<file path="config.mk">
export PLATFORM = ihp-sg13g2
export DESIGN_NAME = mips_multicycle_control
export DESIGN_NICKNAME = d
export VERILOG_FILES = /design/src/rtl/mips_multicycle_control_pkg.sv /design/src/rtl/mips_multicycle_control_alu_decode.sv /design/src/rtl/mips_multicycle_control.sv
export SDC_FILE = /design/constraint.sdc
export NUM_CORES = 1
export LEC_CHECK = 0
export ABC_AREA = 1
export BUFFER_PORTS_ARGS = -buffer_cell sg13g2_buf_2
export CORE_ASPECT_RATIO = 1.75
export CORE_MARGIN = 20
export CORE_UTILIZATION = 47
export DETAILED_ROUTE_END_ITERATION = 8
export HOLD_SLACK_MARGIN = 0.02
export PLACE_DENSITY = 0.77
export SETUP_SLACK_MARGIN = 0.2
export SLEW_MARGIN = 20
export SYNTH_ARGS = -nofsm -noshare
export SYNTH_HDL_FRONTEND = slang
export SYNTH_SLANG_ARGS = --single-unit
export TNS_END_PERCENT = 20
</file>
<file path="constraint.sdc">
create_clock -name clock -period 1.4 [get_ports clock]
set_clock_uncertainty 0.2 [all_clocks]
set_input_delay 0.07 -clock clock [delete_from_list [all_inputs] [get_ports clock]]
set_output_delay 0.07 -clock clock [all_outputs]
set_load 0.005 [all_outputs]
</file>
<file path="src/rtl/mips_multicycle_control_pkg.sv">
// Shared encodings for the multi-cycle MIPS control unit.
// Covers FSM states, opcode/funct values, ALU codes and datapath mux selects.
package mips_multicycle_control_pkg;

  typedef enum logic [3:0] {
    S_FETCH  = 4'd0,
    S_DECODE = 4'd1,
    S_MEMADR = 4'd2,
    S_MEM_RD = 4'd3,
    S_WB_MEM = 4'd4,
    S_MEM_WR = 4'd5,
    S_EXEC_R = 4'd6,
    S_WB_R   = 4'd7,
    S_BRANCH = 4'd8,
    S_EXEC_I = 4'd9,
    S_WB_I   = 4'd10,
    S_JUMP   = 4'd11,
    S_HALT   = 4'd12
  } state_e;

  typedef enum logic [1:0] {
    ALUOP_ADD   = 2'b00,
    ALUOP_SUB   = 2'b01,
    ALUOP_FUNCT = 2'b10
  } aluop_e;

  localparam logic [5:0] OP_RTYPE = 6'h00;
  localparam logic [5:0] OP_LW    = 6'h23;
  localparam logic [5:0] OP_SW    = 6'h2B;
  localparam logic [5:0] OP_BEQ   = 6'h04;
  localparam logic [5:0] OP_ADDI  = 6'h08;
  localparam logic [5:0] OP_J     = 6'h02;

  localparam logic [5:0] FN_ADD = 6'h20;
  localparam logic [5:0] FN_SUB = 6'h22;
  localparam logic [5:0] FN_AND = 6'h24;
  localparam logic [5:0] FN_OR  = 6'h25;
  localparam logic [5:0] FN_NOR = 6'h27;
  localparam logic [5:0] FN_SLT = 6'h2A;

  localparam logic [3:0] ALU_AND = 4'b0000;
  localparam logic [3:0] ALU_OR  = 4'b0001;
  localparam logic [3:0] ALU_ADD = 4'b0010;
  localparam logic [3:0] ALU_SUB = 4'b0110;
  localparam logic [3:0] ALU_SLT = 4'b0111;
  localparam logic [3:0] ALU_NOR = 4'b1100;

  localparam logic [1:0] SRCB_B     = 2'b00;
  localparam logic [1:0] SRCB_FOUR  = 2'b01;
  localparam logic [1:0] SRCB_IMM   = 2'b10;
  localparam logic [1:0] SRCB_IMMSH = 2'b11;

  localparam logic [1:0] PCSRC_ALU    = 2'b00;
  localparam logic [1:0] PCSRC_ALUOUT = 2'b01;
  localparam logic [1:0] PCSRC_JUMP   = 2'b10;

  function automatic logic opcode_legal(input logic [5:0] op);
    case (op)
      OP_RTYPE, OP_LW, OP_SW, OP_BEQ, OP_ADDI, OP_J: return 1'b1;
      default: return 1'b0;
    endcase
  endfunction

endpackage

</file>
<file path="src/rtl/mips_multicycle_control_alu_decode.sv">
// ALU-control decode: maps ALUOp and funct to the ALU operation code.
// Flags any funct outside the supported R-type set when ALUOp selects funct.
module mips_multicycle_control_alu_decode
  import mips_multicycle_control_pkg::*;
#(
  parameter int ALUCTRL_W = 4
) (
  input  aluop_e               i_aluop,
  input  logic [5:0]           i_funct,
  output logic [ALUCTRL_W-1:0] o_alu_control,
  output logic                 o_funct_illegal
);

  logic [3:0] w_code;

  always_comb begin
    w_code          = ALU_ADD;
    o_funct_illegal = 1'b0;
    case (i_aluop)
      ALUOP_ADD: w_code = ALU_ADD;
      ALUOP_SUB: w_code = ALU_SUB;
      ALUOP_FUNCT: begin
        case (i_funct)
          FN_ADD:  w_code = ALU_ADD;
          FN_SUB:  w_code = ALU_SUB;
          FN_AND:  w_code = ALU_AND;
          FN_OR:   w_code = ALU_OR;
          FN_NOR:  w_code = ALU_NOR;
          FN_SLT:  w_code = ALU_SLT;
          default: o_funct_illegal = 1'b1;
        endcase
      end
      default: w_code = ALU_ADD;
    endcase
  end

  assign o_alu_control = ALUCTRL_W'(w_code);

endmodule

</file>
<file path="src/rtl/mips_multicycle_control.sv">
// Multi-cycle MIPS main control: state machine, datapath enables, sticky illegal
// flag and retired-instruction counter. Outputs are decoded from the current state.
module mips_multicycle_control
  import mips_multicycle_control_pkg::*;
#(
  parameter int ALUCTRL_W       = 4,
  parameter int CNT_W           = 32,
  parameter bit MEM_HANDSHAKE   = 1'b1,
  parameter bit TRAP_ON_ILLEGAL = 1'b1
) (
  input  logic                 clock,
  input  logic                 reset,
  input  logic [5:0]           opcode,
  input  logic [5:0]           funct,
  input  logic                 zero,
  input  logic                 mem_ready,
  output logic                 pc_write,
  output logic                 pc_write_cond,
  output logic                 iord,
  output logic                 mem_read,
  output logic                 mem_write,
  output logic                 ir_write,
  output logic                 mem_to_reg,
  output logic                 reg_dst,
  output logic                 reg_write,
  output logic                 alu_src_a,
  output logic [1:0]           alu_src_b,
  output logic [1:0]           pc_source,
  output logic [ALUCTRL_W-1:0] alu_control,
  output logic                 illegal,
  output logic                 instr_retired,
  output logic [CNT_W-1:0]     retired_count,
  output logic [3:0]           state_dbg
);

  state_e               r_state;
  logic                 r_illegal;
  logic [CNT_W-1:0]     r_count;

  logic                 w_ready;
  logic                 w_op_legal;
  logic                 w_funct_illegal;
  logic                 w_unused_zero;
  aluop_e               w_aluop;
  logic [ALUCTRL_W-1:0] w_alu_control;

  logic       w_pc_write, w_pc_write_cond, w_iord, w_mem_read, w_mem_write;
  logic       w_ir_write, w_mem_to_reg, w_reg_dst, w_reg_write, w_alu_src_a;
  logic       w_retire;
  logic [1:0] w_alu_src_b, w_pc_source;

  // The branch decision (pc_write_cond & zero) is formed in the datapath.
  assign w_unused_zero = zero;
  assign w_ready       = MEM_HANDSHAKE ? mem_ready : 1'b1;
  assign w_op_legal    = opcode_legal(opcode);

  mips_multicycle_control_alu_decode #(
    .ALUCTRL_W(ALUCTRL_W)
  ) u_alu_decode (
    .i_aluop        (w_aluop),
    .i_funct        (funct),
    .o_alu_control  (w_alu_control),
    .o_funct_illegal(w_funct_illegal)
  );

  always_comb begin
    w_pc_write      = 1'b0;
    w_pc_write_cond = 1'b0;
    w_iord          = 1'b0;
    w_mem_read      = 1'b0;
    w_mem_write     = 1'b0;
    w_ir_write      = 1'b0;
    w_mem_to_reg    = 1'b0;
    w_reg_dst       = 1'b0;
    w_reg_write     = 1'b0;
    w_alu_src_a     = 1'b0;
    w_alu_src_b     = SRCB_B;
    w_pc_source     = PCSRC_ALU;
    w_aluop         = ALUOP_ADD;
    w_retire        = 1'b0;
    case (r_state)
      S_FETCH: begin
        w_mem_read  = 1'b1;
        w_alu_src_b = SRCB_FOUR;
        w_ir_write  = w_ready;
        w_pc_write  = w_ready;
      end
      S_DECODE: begin
        w_alu_src_b = SRCB_IMMSH;
        w_retire    = !w_op_legal && !TRAP_ON_ILLEGAL;
      end
      S_MEMADR: begin
        w_alu_src_a = 1'b1;
        w_alu_src_b = SRCB_IMM;
      end
      S_MEM_RD: begin
        w_mem_read = 1'b1;
        w_iord     = 1'b1;
      end
      S_WB_MEM: begin
        w_reg_write  = 1'b1;
        w_mem_to_reg = 1'b1;
        w_retire     = 1'b1;
      end
      S_MEM_WR: begin
        w_mem_write = 1'b1;
        w_iord      = 1'b1;
        w_retire    = w_ready;
      end
      S_EXEC_R: begin
        w_alu_src_a = 1'b1;
        w_aluop     = ALUOP_FUNCT;
        w_retire    = w_funct_illegal && !TRAP_ON_ILLEGAL;
      end
      S_WB_R: begin
        w_reg_write = 1'b1;
        w_reg_dst   = 1'b1;
        w_retire    = 1'b1;
      end
      S_BRANCH: begin
        w_alu_src_a     = 1'b1;
        w_aluop         = ALUOP_SUB;
        w_pc_write_cond = 1'b1;
        w_pc_source     = PCSRC_ALUOUT;
        w_retire        = 1'b1;
      end
      S_EXEC_I: begin
        w_alu_src_a = 1'b1;
        w_alu_src_b = SRCB_IMM;
      end
      S_WB_I: begin
        w_reg_write = 1'b1;
        w_retire    = 1'b1;
      end
      S_JUMP: begin
        w_pc_write  = 1'b1;
        w_pc_source = PCSRC_JUMP;
        w_retire    = 1'b1;
      end
      default: ;
    endcase
  end

  // Reset forces every output low at once, even mid-access.
  assign pc_write      = w_pc_write & ~reset;
  assign pc_write_cond = w_pc_write_cond & ~reset;
  assign iord          = w_iord & ~reset;
  assign mem_read      = w_mem_read & ~reset;
  assign mem_write     = w_mem_write & ~reset;
  assign ir_write      = w_ir_write & ~reset;
  assign mem_to_reg    = w_mem_to_reg & ~reset;
  assign reg_dst       = w_reg_dst & ~reset;
  assign reg_write     = w_reg_write & ~reset;
  assign alu_src_a     = w_alu_src_a & ~reset;
  assign alu_src_b     = reset ? 2'b00 : w_alu_src_b;
  assign pc_source     = reset ? 2'b00 : w_pc_source;
  assign alu_control   = reset ? '0 : w_alu_control;
  assign instr_retired = w_retire & ~reset;
  assign illegal       = r_illegal;
  assign retired_count = r_count;
  assign state_dbg     = r_state;

  always_ff @(posedge clock or posedge reset) begin
    if (reset) begin
      r_state   <= S_FETCH;
      r_illegal <= 1'b0;
      r_count   <= '0;
    end else begin
      if (w_retire) r_count <= r_count + CNT_W'(1);
      case (r_state)
        S_FETCH:  if (w_ready) r_state <= S_DECODE;
        S_DECODE: begin
          case (opcode)
            OP_RTYPE:     r_state <= S_EXEC_R;
            OP_LW, OP_SW: r_state <= S_MEMADR;
            OP_BEQ:       r_state <= S_BRANCH;
            OP_ADDI:      r_state <= S_EXEC_I;
            OP_J:         r_state <= S_JUMP;
            default: begin
              r_illegal <= 1'b1;
              r_state   <= TRAP_ON_ILLEGAL ? S_HALT : S_FETCH;
            end
          endcase
        end
        S_MEMADR: r_state <= (opcode == OP_LW) ? S_MEM_RD : S_MEM_WR;
        S_MEM_RD: if (w_ready) r_state <= S_WB_MEM;
        S_MEM_WR: if (w_ready) r_state <= S_FETCH;
        S_EXEC_R: begin
          if (w_funct_illegal) begin
            r_illegal <= 1'b1;
            r_state   <= TRAP_ON_ILLEGAL ? S_HALT : S_FETCH;
          end else begin
            r_state <= S_WB_R;
          end
        end
        S_EXEC_I: r_state <= S_WB_I;
        S_WB_MEM, S_WB_R, S_WB_I, S_BRANCH, S_JUMP: r_state <= S_FETCH;
        S_HALT:   r_state <= S_HALT;
        default:  r_state <= S_FETCH;
      endcase
    end
  end

endmodule

</file>
<file path="ihp-sg13g2_excerpts/config.mk">
# Excerpt of ihp-sg13g2/config.mk
# A value set with ?= is a default, which the design's own settings replace.
export DONT_USE_CELLS += \
sg13g2_lgcp_1 \
sg13g2_sighold \
sg13g2_slgcp_1 \
sg13g2_dfrbp_2
export IO_PLACER_V ?= Metal2
export IO_PLACER_H ?= Metal3
export MIN_ROUTING_LAYER    ?= Metal2
export MAX_ROUTING_LAYER    ?= Metal5
</file>
<file path="ihp-sg13g2_excerpts/tech.lef">
# Excerpt of ihp-sg13g2/lef/sg13g2_tech.lef
LAYER Metal1
  TYPE ROUTING ;
  DIRECTION HORIZONTAL ;
  PITCH 0.42 ;
  WIDTH 0.16 ;
END Metal1
LAYER Metal2
  TYPE ROUTING ;
  DIRECTION VERTICAL ;
  PITCH 0.48 ;
  WIDTH 0.20 ;
END Metal2
LAYER Metal3
  TYPE ROUTING ;
  DIRECTION HORIZONTAL ;
  PITCH 0.42 ;
  WIDTH 0.20 ;
END Metal3
LAYER Metal4
  TYPE ROUTING ;
  DIRECTION VERTICAL ;
  PITCH 0.48 ;
  WIDTH 0.20 ;
END Metal4
LAYER Metal5
  TYPE ROUTING ;
  DIRECTION HORIZONTAL ;
  PITCH 0.42 ;
  WIDTH 0.20 ;
END Metal5
# Excerpt of ihp-sg13g2/lef/sg13g2_stdcell.lef
SITE CoreSite
  CLASS CORE ;
  SIZE 0.48 BY 3.78 ;
END CoreSite
</file>
<file path="ihp-sg13g2_excerpts/setRC.tcl">
# Excerpt of ihp-sg13g2/setRC.tcl
# kohm/um and pF/um, for estimates until the routed wires are extracted.
set_layer_rc -layer Metal2 -resistance 2.53519E-03 -capacitance 1.69121E-04
set_layer_rc -layer Metal3 -resistance 1.54329E-03 -capacitance 1.82832E-04
set_layer_rc -layer Metal4 -resistance 6.31424E-04 -capacitance 1.66454E-04
set_layer_rc -layer Metal5 -resistance 6.84051E-04 -capacitance 8.57431E-05
set_wire_rc -signal -resistance 2.07259E-03 -capacitance 1.73072E-04
set_wire_rc -clock -resistance 2.48603E-03 -capacitance 1.44812E-04
</file>
<file path="ihp-sg13g2_excerpts/cells.lib">
/* An excerpt, not the whole library; the values are those that the flow read. Cells: for some kinds
   of gate, the type with the most instances after synthesis of the first run. It also covers part
   of the worst setup path after layout of the first run. Some of that path's arcs have their delay
   table, with only the index points near the path's slews and loads. Other cells, attributes and
   tables are omitted. */
/* ihp-sg13g2/lib/sg13g2_stdcell_typ_1p20V_25C.lib */
library (sg13g2_stdcell_typ_1p20V_25C) {
  delay_model : table_lookup;
  capacitive_load_unit (1,pf);
  leakage_power_unit : "1pW";
  time_unit : "1ns";
  voltage_unit : "1V";
  input_threshold_pct_fall : 50;
  input_threshold_pct_rise : 50;
  nom_temperature : 25;
  nom_voltage : 1.2;
  output_threshold_pct_fall : 50;
  output_threshold_pct_rise : 50;
  slew_lower_threshold_pct_fall : 20;
  slew_lower_threshold_pct_rise : 20;
  slew_upper_threshold_pct_fall : 80;
  slew_upper_threshold_pct_rise : 80;
  operating_conditions (sg13g2_stdcell_typ_1p20V_25C) {
    process : 1;
    temperature : 25;
    voltage : 1.2;
  }
  lu_table_template (TIMING_DELAY_7x7ds1) {
    variable_1 : input_net_transition;
    variable_2 : total_output_net_capacitance;
  }
  cell (sg13g2_dfrbpq_1) {
    area : 48.9888;
    cell_leakage_power : 510.516;
    pin (Q) {
      direction : "output";
      function : "IQ";
      max_capacitance : 0.3;
    }
    pin (CLK) {
      direction : "input";
      capacitance : 0.00276968;
    }
    pin (D) {
      direction : "input";
      capacitance : 0.00141962;
    }
    pin (RESET_B) {
      direction : "input";
      capacitance : 0.00508666;
    }
    ff (IQ,IQN) {
      clear : "RESET_B'";
      clocked_on : "CLK";
      next_state : "D";
    }
  }
  cell (sg13g2_dfrbpq_2) {
    area : 50.8032;
    pin (Q) {
      direction : "output";
      function : "IQ";
      max_capacitance : 0.6;
      timing () {
        related_pin : "CLK";
        timing_sense : non_unate;
        timing_type : rising_edge;
        cell_rise (TIMING_DELAY_7x7ds1) {
          index_1 ("0.0186, 0.0966, 0.174");
          index_2 ("0.001, 0.0468");
          values ( \
            "0.167479, 0.239245", \
            "0.205028, 0.276785", \
            "0.230715, 0.302456" \
          );
        }
      }
    }
    pin (CLK) {
      direction : "input";
      capacitance : 0.00277906;
    }
    pin (D) {
      direction : "input";
      capacitance : 0.00142328;
    }
    pin (RESET_B) {
      direction : "input";
      capacitance : 0.00513072;
    }
    ff (IQ,IQN) {
      clear : "RESET_B'";
      clocked_on : "CLK";
      next_state : "D";
    }
  }
  cell (sg13g2_inv_1) {
    area : 5.4432;
    cell_leakage_power : 63.0032;
    pin (Y) {
      direction : "output";
      function : "!(A)";
      max_capacitance : 0.3;
    }
    pin (A) {
      direction : "input";
      capacitance : 0.00286745;
    }
  }
  cell (sg13g2_nand2_1) {
    area : 7.2576;
    cell_leakage_power : 81.2456;
    pin (Y) {
      direction : "output";
      function : "!(A*B)";
      max_capacitance : 0.3;
    }
    pin (A) {
      direction : "input";
      capacitance : 0.00288593;
    }
    pin (B) {
      direction : "input";
      capacitance : 0.00297812;
    }
  }
  cell (sg13g2_nand2_2) {
    area : 10.8864;
    pin (Y) {
      direction : "output";
      function : "!(A*B)";
      max_capacitance : 0.6;
      timing () {
        related_pin : "B";
        timing_sense : negative_unate;
        timing_type : combinational;
        cell_rise (TIMING_DELAY_7x7ds1) {
          index_1 ("0.0186, 0.0966");
          index_2 ("0.001, 0.0468");
          values ( \
            "0.0246127, 0.0903247", \
            "0.0487727, 0.133504" \
          );
        }
      }
    }
    pin (A) {
      direction : "input";
      capacitance : 0.00559162;
    }
    pin (B) {
      direction : "input";
      capacitance : 0.00571313;
    }
  }
  cell (sg13g2_nand3_1) {
    area : 9.072;
    pin (Y) {
      direction : "output";
      function : "!(A*B*C)";
      max_capacitance : 0.3;
      timing () {
        related_pin : "A";
        timing_sense : negative_unate;
        timing_type : combinational;
        cell_fall (TIMING_DELAY_7x7ds1) {
          index_1 ("0.0186, 0.0966, 0.174");
          index_2 ("0.001, 0.0234");
          values ( \
            "0.0439296, 0.180243", \
            "0.0694206, 0.217081", \
            "0.0856332, 0.252329" \
          );
        }
      }
    }
    pin (A) {
      direction : "input";
      capacitance : 0.00287977;
    }
    pin (B) {
      direction : "input";
      capacitance : 0.00300949;
    }
    pin (C) {
      direction : "input";
      capacitance : 0.00297917;
    }
  }
  cell (sg13g2_nor2_1) {
    area : 7.2576;
    cell_leakage_power : 82.9235;
    pin (Y) {
      direction : "output";
      function : "!(A+B)";
      max_capacitance : 0.3;
    }
    pin (A) {
      direction : "input";
      capacitance : 0.00304068;
    }
    pin (B) {
      direction : "input";
      capacitance : 0.00291906;
    }
  }
  cell (sg13g2_nor2_2) {
    area : 10.8864;
    pin (Y) {
      direction : "output";
      function : "!(A+B)";
      max_capacitance : 0.3;
      timing () {
        related_pin : "A";
        timing_sense : negative_unate;
        timing_type : combinational;
        cell_rise (TIMING_DELAY_7x7ds1) {
          index_1 ("0.0186, 0.0966, 0.174");
          index_2 ("0.001, 0.0234");
          values ( \
            "0.0393946, 0.106203", \
            "0.0627281, 0.136898", \
            "0.0745904, 0.16073" \
          );
        }
      }
    }
    pin (A) {
      direction : "input";
      capacitance : 0.00580332;
    }
    pin (B) {
      direction : "input";
      capacitance : 0.00560432;
    }
  }
  cell (sg13g2_nor3_1) {
    area : 9.072;
    pin (Y) {
      direction : "output";
      function : "!(A+B+C)";
      max_capacitance : 0.3;
      timing () {
        related_pin : "B";
        timing_sense : negative_unate;
        timing_type : combinational;
        cell_rise (TIMING_DELAY_7x7ds1) {
          index_1 ("0.0186, 0.0966, 0.174");
          index_2 ("0.001, 0.0234, 0.039");
          values ( \
            "0.0713288, 0.270165, 0.406929", \
            "0.0964829, 0.298894, 0.436026", \
            "0.112423, 0.325133, 0.462346" \
          );
        }
      }
    }
    pin (A) {
      direction : "input";
      capacitance : 0.00301098;
    }
    pin (B) {
      direction : "input";
      capacitance : 0.00302226;
    }
    pin (C) {
      direction : "input";
      capacitance : 0.00289876;
    }
  }
  cell (sg13g2_xnor2_1) {
    area : 14.5152;
    cell_leakage_power : 194.767;
    pin (Y) {
      direction : "output";
      function : "!(A^B)";
      max_capacitance : 0.3;
    }
    pin (A) {
      direction : "input";
      capacitance : 0.00562179;
    }
    pin (B) {
      direction : "input";
      capacitance : 0.00508831;
    }
  }
}
</file>
# Cells and area after synthesis of the first run, for the excerpt's cell types
# synth_cell_usage
lib_cell	n	area_um2
inv_1	38	206.8
dfrbpq_1	37	1812.6
nor2_1	32	232.2
nand2_1	24	174.2
xnor2_1	21	304.8
nand3_1	14	127.0
nand2_2	13	141.5
nor3_1	11	99.8
nor2_2	8	87.1
types not in the excerpt (18)	62	651.2
all cells	260	3837.3

# Cell delays on the worst setup path of the routed design of the first run
# With extracted wires. A load is pins plus wire; the timer also models wire resistance, so a delay can differ from the table's value at that load.
# layout_path_start
path_type	flip-flop to flip-flop
launch_clock_arrival_ns	0.2214
# layout_arcs
lib_cell	pins	edges	wire_delay_in_ns	input_transition_ns	fanout	load_cap_pF	arc_delay_ns
dfrbpq_2	CLK -> Q	rise -> rise	0.0000	0.0425	2	0.0118	0.1958
nand2_2	B -> Y	rise -> fall	0.0001	0.0378	1	0.0126	0.0654
nor2_2	B -> Y	fall -> rise	0.0002	0.0512	2	0.0106	0.0713
nand2_2	B -> Y	rise -> fall	0.0001	0.0641	2	0.0106	0.0700
nor2_2	A -> Y	fall -> rise	0.0001	0.0474	2	0.0092	0.0736
nand3_1	A -> Y	rise -> fall	0.0001	0.0586	2	0.0090	0.1077
nor3_2	C -> Y	fall -> rise	0.0001	0.0994	2	0.0084	0.1047
nand3_1	A -> Y	rise -> fall	0.0000	0.1003	2	0.0142	0.1580
nor3_1	B -> Y	fall -> rise	0.0002	0.1441	1	0.0040	0.1339
nand3_1	A -> Y	rise -> fall	0.0000	0.0996	1	0.0072	0.1108
nand2_2	B -> Y	fall -> rise	0.0001	0.0909	1	0.0065	0.0570
# layout_path_end
arrival_ns	1.3707
t_required_ns	1.3033
path_slack_ns	-0.0673

==> reports/qor.csv, run 1 <==
stage,metric,value,unit
sta,slew_viol_final,0,
route,drc_errors,0,
status,violations,setup timing,
global_routing,grt_first_pass_wirelength,14000,µm
placed_design,numPortBuffers,70,
worst_setup_path,crit_path_end_kind,register,
synth,seq_area_frac_synth,47.2,%
worst_setup_path,path_class,reg2reg,
floorplanning,die_w,108,µm
worst_setup_path,crit_required,1.30,ns
sta,rsz0062_at_grt,true,
placed_design,dp_cells,392,
sta,setup_ws,-0.0673,ns
cts,cts.reportedPaths.clkPinSlew,0.04,ns
cts,clk_latency,0.22,ns
route,vias_per_cell,5.09,
placed_design,post-place-ws,-0.0467,ns
cells_and_area,fin_cells,441,
pwr,switching_power,0.000985,W
worst_setup_path,cp.arrival,1.37,ns
floorplanning,dieArea,0.0173,mm²
pwr,internal_power,0.00255,W
global_routing,antenna_found_initial,0,
floorplanning,start_util,50.0,%
synth,synthTopCellsByArea,"dfrbpq_1 (47%), xnor2_1 (7.9%), nor2_1 (6.1%)",
sta,setup_tns,-0.436,ns
global_routing,overflow,0,
floorplanning,tap_cells,0,
global_routing,grt.total_usage,7.38,%
synth,synth_seq_cells,37,
synth,synth_most_common_cell,inv_1,
route,vias,2243,
cells_and_area,n_antenna_cell,0,
sta,clock.fmax,682,MHz
sta,setup_viol,17,
cells_and_area,fillers,354,
pwr,switching_share,27.9,%
route,drtIter0Drc,114,
cells_and_area,nNetsFinal,452,
placed_design,gp_congestion,0.554,
cts,cts.htree.levels,3,
sta,tightest_slew,0.225,ns
synth,avgSynthCellArea,14.8,µm²
status,run_status,finished with violations,
route,drt-total-wl,9400,µm
cells_and_area,fin_util,74.0,%
floorplanning,ios,72,
route,dr.pass1.iters,4,
route,wire_per_inst,21.3,µm
pwr,clkPwrFrac,14.8,%
pwr,vdd_ir_drop_max,6.61,mV
placed_design,dp_hpwl,6970,µm
synth,synthCells,260,
synth,synth_top_flop_cell,dfrbpq_1,
min_path,hp-class,in2reg,
cells_and_area,area.growth.synth_to_final,47.9,%
cts,cts_root_buf,buf_4,
synth,synth_top_area_share,47.2,%
floorplanning,die_h,160,µm
run,max-cap-violations,0,
synth,synth_area,0.00384,mm²
sta,finalCritPeriodShare,105,%
cts,cts.path.max_buffers,2,
sta,maxSlewHeadroom,91.0,%
cells_and_area,drive_above_1_share,43.3,%
cts,tritoncts,built,
floorplanning,rows,30,
synth,yosysTopAreaCell,dfrbpq_1,
cts,cts_num_sinks,37,
cts,numCtsBuffers,9,
route,postRouteAntennaNets,0,
pwr,seqPwrFrac,48.2,%
global_routing,grt_max_degree,9,
sta,drv_fanout,0,
synth,ys_types,27,
sta,hold_viol,0,
synth,synthTopCellsByCount,"inv_1 (38), dfrbpq_1 (37), nor2_1 (32)",
worst_setup_path,worstSetupStartpointType,register,
floorplanning,coreArea,0.00767,mm²
worst_setup_path,cp_max_fo,2,
pwr,p_leak,166,nW
pwr,power_density,622,mW/mm²
synth,synth_fp_nets,276,
global_routing,grt_pass1_vias,2223,
sta,min_period,1.47,ns
pwr,combPwrFrac,37.0,%
synth,yosys_warnings,1,
[worst max-delay path, stage by stage, from the launching register on]
cell	delay, ns
dfrbpq_2	0.20
nand2_2	0.07
nor2_2	0.07
nand2_2	0.07
nor2_2	0.07
nand3_1	0.11
nor3_2	0.10
nand3_1	0.16
nor3_1	0.13
nand3_1	0.11
nand2_2	0.06
[per-stage QoR]
stage               cell area (µm²)  hold WS (ns)  power, W
finish                         5680        0.0480   0.00353
global route                   5680        0.0504   0.00371
CTS                            5540        0.0230   0.00345
detailed placement             4970        0.0795   0.00269
global placement               4970        0.0739   0.00267
floorplan                      3880        0.0142   0.00221
[placed cells by master (no fill, tap or decap), types with 14 or more instances in the layout]
cell type / n
nor2_1: 14
nand3_1: 14
nand2_2: 25
nor2_2: 26
buf_2: 82
dfrbpq_2: 16
xnor2_1: 21
dfrbpq_1: 21
buf_1: 81
inv_1: 33
[cell families after synthesis]
logic type | count (synthesis) | synth area share, %
xor+xnor | 28 | 10.6
simple gates | 129 | 30.2
buf+inv | 45 | 6.81
flops | 37 | 47.2
compound gates | 21 | 5.20
[routing by layer]
layer	track usage, %	up-vias	wire length [µm]
Metal4	0.666	0	536
Metal1	-	1208	-
Metal3	9.79	73	3460
Metal2	20.7	962	5400
Metal5	0	-	0
[area by class of cell]
cell class                 instances  area [µm²]  area share (%)
clock inverter                     3        16.3           0.288
inverter                          43         265            4.67
timing repair buffer             167        1460            25.6
clock buffer                      13         160            2.81
multi-input combinational        178        1940            34.2
sequential                        37        1840            32.4
[worst paths after layout]
path                       cells past startpoint  slack [ns]                            end                         start
max in group asynchronous                      5        0.55  retired_count[14]$_DFFE_PP0P_                         reset
max                                           10       -0.07  retired_count[31]$_DFFE_PP0P_  retired_count[7]$_DFFE_PP0P_
min in group asynchronous                      3        0.14  retired_count[21]$_DFFE_PP0P_                         reset
max reg2reg                                   10       -0.07  retired_count[31]$_DFFE_PP0P_  retired_count[7]$_DFFE_PP0P_
min                                            5        0.05            illegal$_DFFE_PP0P_                      funct[3]
min reg2reg                                    1        0.09            illegal$_DFFE_PP0P_           illegal$_DFFE_PP0P_
[sequential cells by signal (all words and copies together), names as in the netlist]
name	cells
retired_count	32
state_dbg	4
illegal	1
[power groups by stage]
stage               sequential (W)  combinational [W]  clock, W
floorplan                  0.00174           0.000467         0
global placement           0.00171           0.000959         0
detailed placement         0.00172           0.000976         0
CTS                        0.00170            0.00122  0.000533
global route               0.00171            0.00141  0.000582
finish                     0.00170            0.00131  0.000522
[what timing repair did]
item	in CTS	in global routing
endpoints found under the hold margin	6	0
hold buffers	5	0
setup endpoints to repair	52	56
pin swaps	23	25
resized for setup	41	24
setup buffers	20	8
(Power assumes the default switching activity.)
==> inputs of run 2 (changes only) <==
CORE_UTILIZATION = 52   (was 47)
PLACE_DENSITY = 0.81   (was 0.77)
clock period = 1.6 ns   (was 1.4 ns; I/O delays follow)
==> reports/qor.csv, run 2 (same netlist as run 1, synthesis figures left out) <==
stage,metric,value,unit,change
pwr,vdd_ir_drop_max,10.1,mV,+53%
cts,clk_latency,0.22,ns,about the same
sta,setup_viol,0,,-17
cells_and_area,final_common_cell,buf_2,,
route,postRouteAntennaNets,0,,unchanged
floorplanning,rows,29,,-3.3%
floorplanning,ios,72,,unchanged
sta,maxSlewHeadroom,89.0,%,-2.0 points
placed_design,gp_congestion,0.557,,+0.58%
placed_design,post_dp_cell_area,0.00458,mm²,-7.8%
worst_setup_path,path_class,reg2out,,
route,dr.pass1.iters,4,,unchanged
sta,finalCritPeriodShare,92.3,%,
route,drc_errors,0,,unchanged
cts,cts_root_buf,buf_4,,
placed_design,numPortBuffers,70,,unchanged
floorplanning,start_util,54.4,%,+4.4 points
floorplanning,coreArea,0.00705,mm²,-8.1%
route,drt-total-wl,8790,µm,-6.5%
min_path,hp-class,in2reg,,
status,run_status,completed,,
cells_and_area,drive_above_1_share,35.3,%,-8.0 points
placed_design,dp_cells,345,,-12%
worst_setup_path,cp.arrival,1.20,ns,-0.17 ns
run,max-cap-violations,0,,unchanged
cells_and_area,design_area,0.00527,mm²,-7.2%
cells_and_area,fin_cells,411,,-6.8%
cts,cts.path.max_buffers,2,,unchanged
cts,cts.htree.levels,3,,unchanged
worst_setup_path,slowest_delay,0.22,ns,+0.02 ns
worst_setup_path,slowest_stage,dfrbpq_2,,
worst_setup_path,cp_max_fo,4,,+2
sta,setup_tns,0,ns,+0.436 ns
worst_setup_path,path_delay_family,buffers and inverters,,
floorplanning,die_w,105,µm,-3.1%
global_routing,antenna_found_initial,0,,unchanged
sta,drv_fanout,0,,unchanged
route,drtIter0Drc,161,,+41%
sta,min_period,1.48,ns,
cells_and_area,nNetsFinal,426,,-5.8%
sta,slew_viol_final,0,,unchanged
global_routing,grt_pass1_vias,2002,,-9.9%
floorplanning,tap_cells,0,,unchanged
global_routing,grt_first_pass_wirelength,13000,µm,-6.9%
cts,cts.reportedPaths.clkPinSlew,0.04,ns,about the same
worst_setup_path,worstSetupStartpointType,register,,
global_routing,grt.total_usage,7.43,%,+0.052 points
floorplanning,die_h,154,µm,-3.7%
route,wire_per_inst,21.4,µm,+0.33%
sta,clock.fmax,677,MHz,
cells_and_area,area.growth.synth_to_final,37.3,%,
global_routing,grt_max_degree,9,,unchanged
worst_setup_path,crit_path_end_kind,primary output,,
sta,tightest_slew,0.275,ns,+0.0497 ns
worst_setup_path,crit_path_frequent_cell,buf_1,,
worst_setup_path,crit_buf_inv,7,,+7
cts,cts_num_sinks,37,,unchanged
floorplanning,dieArea,0.0161,mm²,-6.7%
worst_setup_path,crit_required,1.32,ns,+0.02 ns
cells_and_area,fillers,305,,-14%
sta,rsz0062_at_grt,true,,
route,vias,2235,,-0.36%
cells_and_area,regArea,0.00183,mm²,-0.39%
pwr,p_leak,149,nW,-10%
route,vias_per_cell,5.44,,+6.9%
worst_setup_path,critical_path.cell_chain,inv_4 -> nor2_2 -> buf_1 -> buf_1 -> buf_1 -> buf_1 -> buf_1 -> nand2_1 -> nor2_1 -> buf_2,,
placed_design,dp_hpwl,6620,µm,-5.0%
cells_and_area,layout_common_cells,"buf_2 (74), buf_1 (63), inv_1 (37)",,
cells_and_area,n_antenna_cell,0,,unchanged
cells_and_area,largest_register_ffs,32,,unchanged
sta,hold_viol,0,,unchanged
cells_and_area,multiInputGateArea,0.00183,mm²,-5.7%
global_routing,overflow,0,,unchanged
cts,numCtsBuffers,9,,unchanged
pwr,power_density,538,mW/mm²,-14%
cts,tritoncts,built,,
==> run 2: path summary, 6_finish.rpt <==
check                           cells after the start                          from  slack, ns                            end
max in group asynchronous                           4                         reset       0.74  retired_count[19]$_DFFE_PP0P_
worst max-delay path                               10      state_dbg[2]$_DFFE_PP0P_       0.12                        reg_dst
min in group asynchronous                           3                         reset       0.16       state_dbg[2]$_DFFE_PP0P_
worst max register to register                     13  retired_count[4]$_DFFE_PP0P_       0.15  retired_count[13]$_DFFE_PP0P_
worst min-delay path                                5                     opcode[2]       0.04       state_dbg[0]$_DFFE_PP0P_
worst min register to register                      1           illegal$_DFFE_PP0P_       0.08            illegal$_DFFE_PP0P_
==> run 2: final cells by class <==
class / instances / area share [%]
clock inverter: 3 / 0.310
sequential: 37 / 34.8
multi-input combinational: 178 / 34.7
timing repair buffer: 141 / 22.7
clock buffer: 9 / 2.48
inverter: 43 / 5.03
==> run 2: per-stage QoR <==
step / util (%) / setup WS (ns) / power (W) / hold WS (ns)
after floorplan: - / 0.193 / 0.00190 / 0.0342
after detailed placement: 65.0 / 0.0301 / 0.00223 / 0.0783
after global routing: 74.7 / 0.0709 / 0.00297 / 0.0482
after CTS: 72.4 / 0.155 / 0.00278 / 0.0322
after global placement: 65.0 / 0.0791 / 0.00221 / 0.0718
final: 74.7 / 0.123 / 0.00284 / 0.0391
==> run 2: what timing repair did <==
action,4_1_cts,5_1_grt
resized for setup,27,10
hold buffers,4,0
setup endpoints to repair,33,43
hold endpoints to repair,7,0
setup buffers,32,18
pin swaps,20,12
==> run 2: routing by layer <==
metal / track usage [%] / part of all wire, % / vias to the layer above / wire length (µm)
Metal1: - / - / 1149 / -
Metal2: 21.2 / 54 / 969 / 4710
Metal3: 9.81 / 39 / 117 / 3440
Metal4: 0.181 / 7.3 / 0 / 638
Metal5: 0 / 0 / - / 0
==> run 2: tightest hold or removal path: stages <==
cell     delay [ns]
buf_2          0.06
nor3_1         0.06
a22oi_1        0.07
and2_1         0.10
a22oi_1        0.06
==> run 2: power breakdown <==
part	internal [W]	switching, W	total, W
Combinational	0.000423	0.000503	0.000926
Sequential	0.00142	0.0000678	0.00149
Clock	0.000212	0.000212	0.000423
Total	0.00205	0.000783	0.00284
==> inputs of run 3 (changes only) <==
--- a/config.mk
+++ b/config.mk
@@ -6,9 +6,8 @@
 export NUM_CORES = 1
 export LEC_CHECK = 0
-export ABC_AREA = 1
 export BUFFER_PORTS_ARGS = -buffer_cell sg13g2_buf_2
 export CORE_ASPECT_RATIO = 1.75
 export CORE_MARGIN = 20
-export CORE_UTILIZATION = 52
+export CORE_UTILIZATION = 53
 export DETAILED_ROUTE_END_ITERATION = 8
 export HOLD_SLACK_MARGIN = 0.02
--- a/constraint.sdc
+++ b/constraint.sdc
@@ -3,3 +3,3 @@
 set_input_delay 0.08 -clock clock [delete_from_list [all_inputs] [get_ports clock]]
 set_output_delay 0.08 -clock clock [all_outputs]
-set_load 0.005 [all_outputs]
+set_load 0.01 [all_outputs]
==> reports/qor.csv, run 3 <==
stage,metric,value,unit,change
cts,clk_latency,0.22,ns,about the same
route,postRouteAntennaNets,0,,unchanged
global_routing,grt.total_usage,7.71,%,+0.28 points
status,run_status,completed,,
synth,synth_seq_cells,37,,unchanged
floorplanning,die_h,156,µm,+1.6%
global_routing,overflow,0,,unchanged
route,metal2_length,4940,µm,+5.0%
cts,cts.path.max_buffers,2,,unchanged
global_routing,antenna_found_initial,0,,unchanged
route,drtIter0Drc,180,,+12%
placed_design,numPortBuffers,70,,unchanged
pwr,finalPower,0.00290,W,+2.4%
floorplanning,start_util,54.8,%,+0.34 points
pwr,combPwrFrac,34.2,%,+1.5 points
worst_setup_path,worstRegToRegCells,6,,-7
worst_setup_path,cp.arrival,1.33,ns,+0.13 ns
placed_design,dp_hpwl,7080,µm,+6.8%
cells_and_area,nNetsFinal,388,,-8.9%
sta,min_period,1.43,ns,-0.0506 ns
route,wire_per_inst,24.2,µm,+13%
pwr,vdd_ir_drop_max,5.29,mV,-48%
cells_and_area,n_antenna_cell,0,,unchanged
min_path,hp-class,in2reg,,
synth,seq_area_frac_synth,44.4,%,-2.9 points
sta,setup_tns,0,ns,unchanged
sta,setup_viol,0,,unchanged
synth,synth_top_flop_cell,dfrbpq_1,,
synth,synthCells,254,,-2.3%
cells_and_area,largest_register_ffs,32,,unchanged
synth,synthTopCellsByCount,"dfrbpq_1 (37), xnor2_1 (27), nor2_1 (20)",,
sta,tightest_slew,0.249,ns,-0.0266 ns
floorplanning,ios,72,,unchanged
route,wl_metal3,3590,µm,+4.4%
pwr,internal_power,0.00210,W,+2.1%
floorplanning,die_w,106,µm,+1.4%
synth,yosys_warnings,1,,unchanged
worst_setup_path,r2r_start,state_dbg[2]$_DFFE_PP0P_,,
sta,finalCritPeriodShare,89.2,%,-3.2 points
synth,ys_types,30,,+11%
pwr,seqPwrFrac,50.8,%,-1.6 points
route,dr.pass1.iters,4,,unchanged
sta,maxSlewHeadroom,90.1,%,+1.1 points
cts,numCtsBuffers,9,,unchanged
global_routing,grt_max_degree,9,,unchanged
pwr,p_leak,169,nW,+13%
route,drc_errors,0,,unchanged
cts,cts_num_sinks,37,,unchanged
worst_setup_path,crit_required,1.50,ns,+0.18 ns
worst_setup_path,crit_path_end_kind,register,,
cells_and_area,fillers,357,,+17%
cells_and_area,final_common_cell,buf_2,,
placed_design,gp_congestion,0.586,,+5.2%
pwr,switching_share,27.8,%,+0.21 points
sta,drv_fanout,0,,unchanged
worst_setup_path,worstSetupStartpointType,register,,
cells_and_area,layout_common_cells,"buf_2 (76), buf_1 (37), xnor2_1 (27)",,
min_path,min_from,mem_ready,,
global_routing,grt_pass1_vias,2090,,+4.4%
pwr,power_density,550,mW/mm²,+2.3%
floorplanning,tap_cells,0,,unchanged
floorplanning,rows,30,,+3.4%
cells_and_area,drive_above_1_share,29.0,%,-6.3 points
synth,avgSynthCellArea,16.1,µm²,+8.9%
pwr,switching_power,0.000808,W,+3.2%
synth,synth_top_area_share,44.4,%,-2.9 points
cts,tritoncts,built,,
min_path,min_path_cells,4,,-1
min_path,holdPathEnd,state_dbg[1]$_DFFE_PP0P_,,
worst_setup_path,setup.worst_path.start,state_dbg[2]$_DFFE_PP0P_,,
synth,synth_most_common_cell,dfrbpq_1,,
floorplanning,coreArea,0.00746,mm²,+5.8%
worst_setup_path,r2r_end,retired_count[26]$_DFFE_PP0P_,,
cts,cts.htree.levels,3,,unchanged
route,wl_metal4,546,µm,-14%
cts,cts_root_buf,buf_4,,
run,max-cap-violations,0,,unchanged
sta,hold_viol,0,,unchanged
route,vias_per_cell,5.99,,+10%
sta,rsz0062_at_grt,true,,
route,vias,2254,,+0.85%
sta,clock.fmax,701,MHz,+3.5%
cells_and_area,area.growth.synth_to_final,29.1,%,
cts,cts.reportedPaths.clkPinSlew,0.04,ns,about the same
worst_setup_path,r2r_slack,0.17,ns,+0.02 ns
synth,synth_area,0.00408,mm²,+6.4%
synth,synthTopCellsByArea,"dfrbpq_1 (44%), xnor2_1 (9.6%), nor2_1 (3.6%)",,
route,drt-total-wl,9110,µm,+3.7%
synth,synth_fp_nets,270,,-2.2%
sta,slew_viol_final,0,,unchanged
global_routing,grt_first_pass_wirelength,13700,µm,+5.1%
synth,yosysTopAreaCell,dfrbpq_1,,
pwr,clkPwrFrac,15.0,%,about the same
worst_setup_path,cp_max_fo,4,,unchanged
worst_setup_path,path_class,reg2reg,,
floorplanning,dieArea,0.0166,mm²,+3.0%
[run 3: cell types whose count changed in the layout (fill, tap and decap cells not counted), moves of 6 or more]
| cell | before | now |
|---|---|---|
| o21ai_1 | 1 | 12 |
| nand2_2 | 19 | 0 |
| xnor2_1 | 21 | 27 |
| nor2_2 | 12 | 1 |
| nand4_1 | 1 | 8 |
| buf_1 | 63 | 37 |
| and4_1 | 1 | 7 |
| nor2_1 | 28 | 19 |
| inv_1 | 37 | 15 |
[run 3: per-stage QoR]
stage                     util, %  setup slack [ns]  hold slack (ns)  instance area [µm²]  instances
final                        70.7             0.173           0.0429                 5270        376
after global routing         70.7            0.0917           0.0342                 5270        376
after CTS                    69.1             0.162           0.0262                 5150        368
after detailed placement     64.2            0.0611           0.0666                 4790        337
after global placement       64.2             0.117           0.0671                 4790        337
after floorplan                 -             0.188          0.00104                 4090        254
[run 3: worst max-delay path by stage]
stage / to / slack (ns) / depth (start not counted)
3_3_place_gp: retired_count[25]$_DFFE_PP0P_ / 0.12 / 6
4_1_cts: retired_count[6]$_DFFE_PP0P_ / 0.16 / 6
5_1_grt: retired_count[25]$_DFFE_PP0P_ / 0.09 / 6
2_1_floorplan: retired_count[17]$_DFFE_PP0P_ / 0.19 / 7
3_5_place_dp: retired_count[24]$_DFFE_PP0P_ / 0.06 / 6
6_report: retired_count[26]$_DFFE_PP0P_ / 0.17 / 6
[run 3: kinds of logic (layout without fill, tap and decap cells)]
family          count (synthesis)  in the layout  share of synthesized area (%)
flops                          37             37                           44.4
xor+xnor                       36             36                           12.8
simple gates                  122            122                           29.1
mux                             3              3                           1.33
buf+inv                        24            146                           4.58
compound gates                 32             32                           7.81
[run 3: power by group through the flow]
stage	Combinational, W	Sequential [W]	Clock [W]
6_report	0.000993	0.00148	0.000434
5_1_grt	0.00108	0.00148	0.000493
4_1_cts	0.000919	0.00148	0.000444
3_5_place_dp	0.000858	0.00150	0
3_3_place_gp	0.000845	0.00149	0
2_1_floorplan	0.000540	0.00151	0
[run 3: layout make-up]
cell class	instances	area (µm²)	area share (%)
clock buffer	12	152	2.89
clock inverter	3	16.3	0.310
inverter	12	65.3	1.24
multi-input combinational	193	2120	40.2
sequential	37	1830	34.7
timing repair buffer	119	1090	20.6
[run 3: timing repair]
item / CTS / global route
setup buffers: 9 / 8
pin swaps: 7 / 10
hold buffers: 7 / 0
endpoints found under the hold margin: 4 / 0
resized for setup: 5 / 14
cloned: 0 / 0
endpoints found under the setup margin: 27 / 47
[run 3: worst max-delay path: stages, from the launching register on]
cell and delay [ns]:
dfrbpq_2 0.21, nor2b_2 0.14, a22oi_1 0.14, buf_2 0.12, or3_1 0.20, or4_1 0.21, xnor2_1 0.09
[run 3: metal layers]
| metal | track usage, % | part of all wire [%] |
|---|---|---|
| Metal3 | 9.78 | 39 |
| Metal5 | 0 | 0.33 |
| Metal4 | 0 | 6.0 |
| Metal2 | 22.7 | 54 |
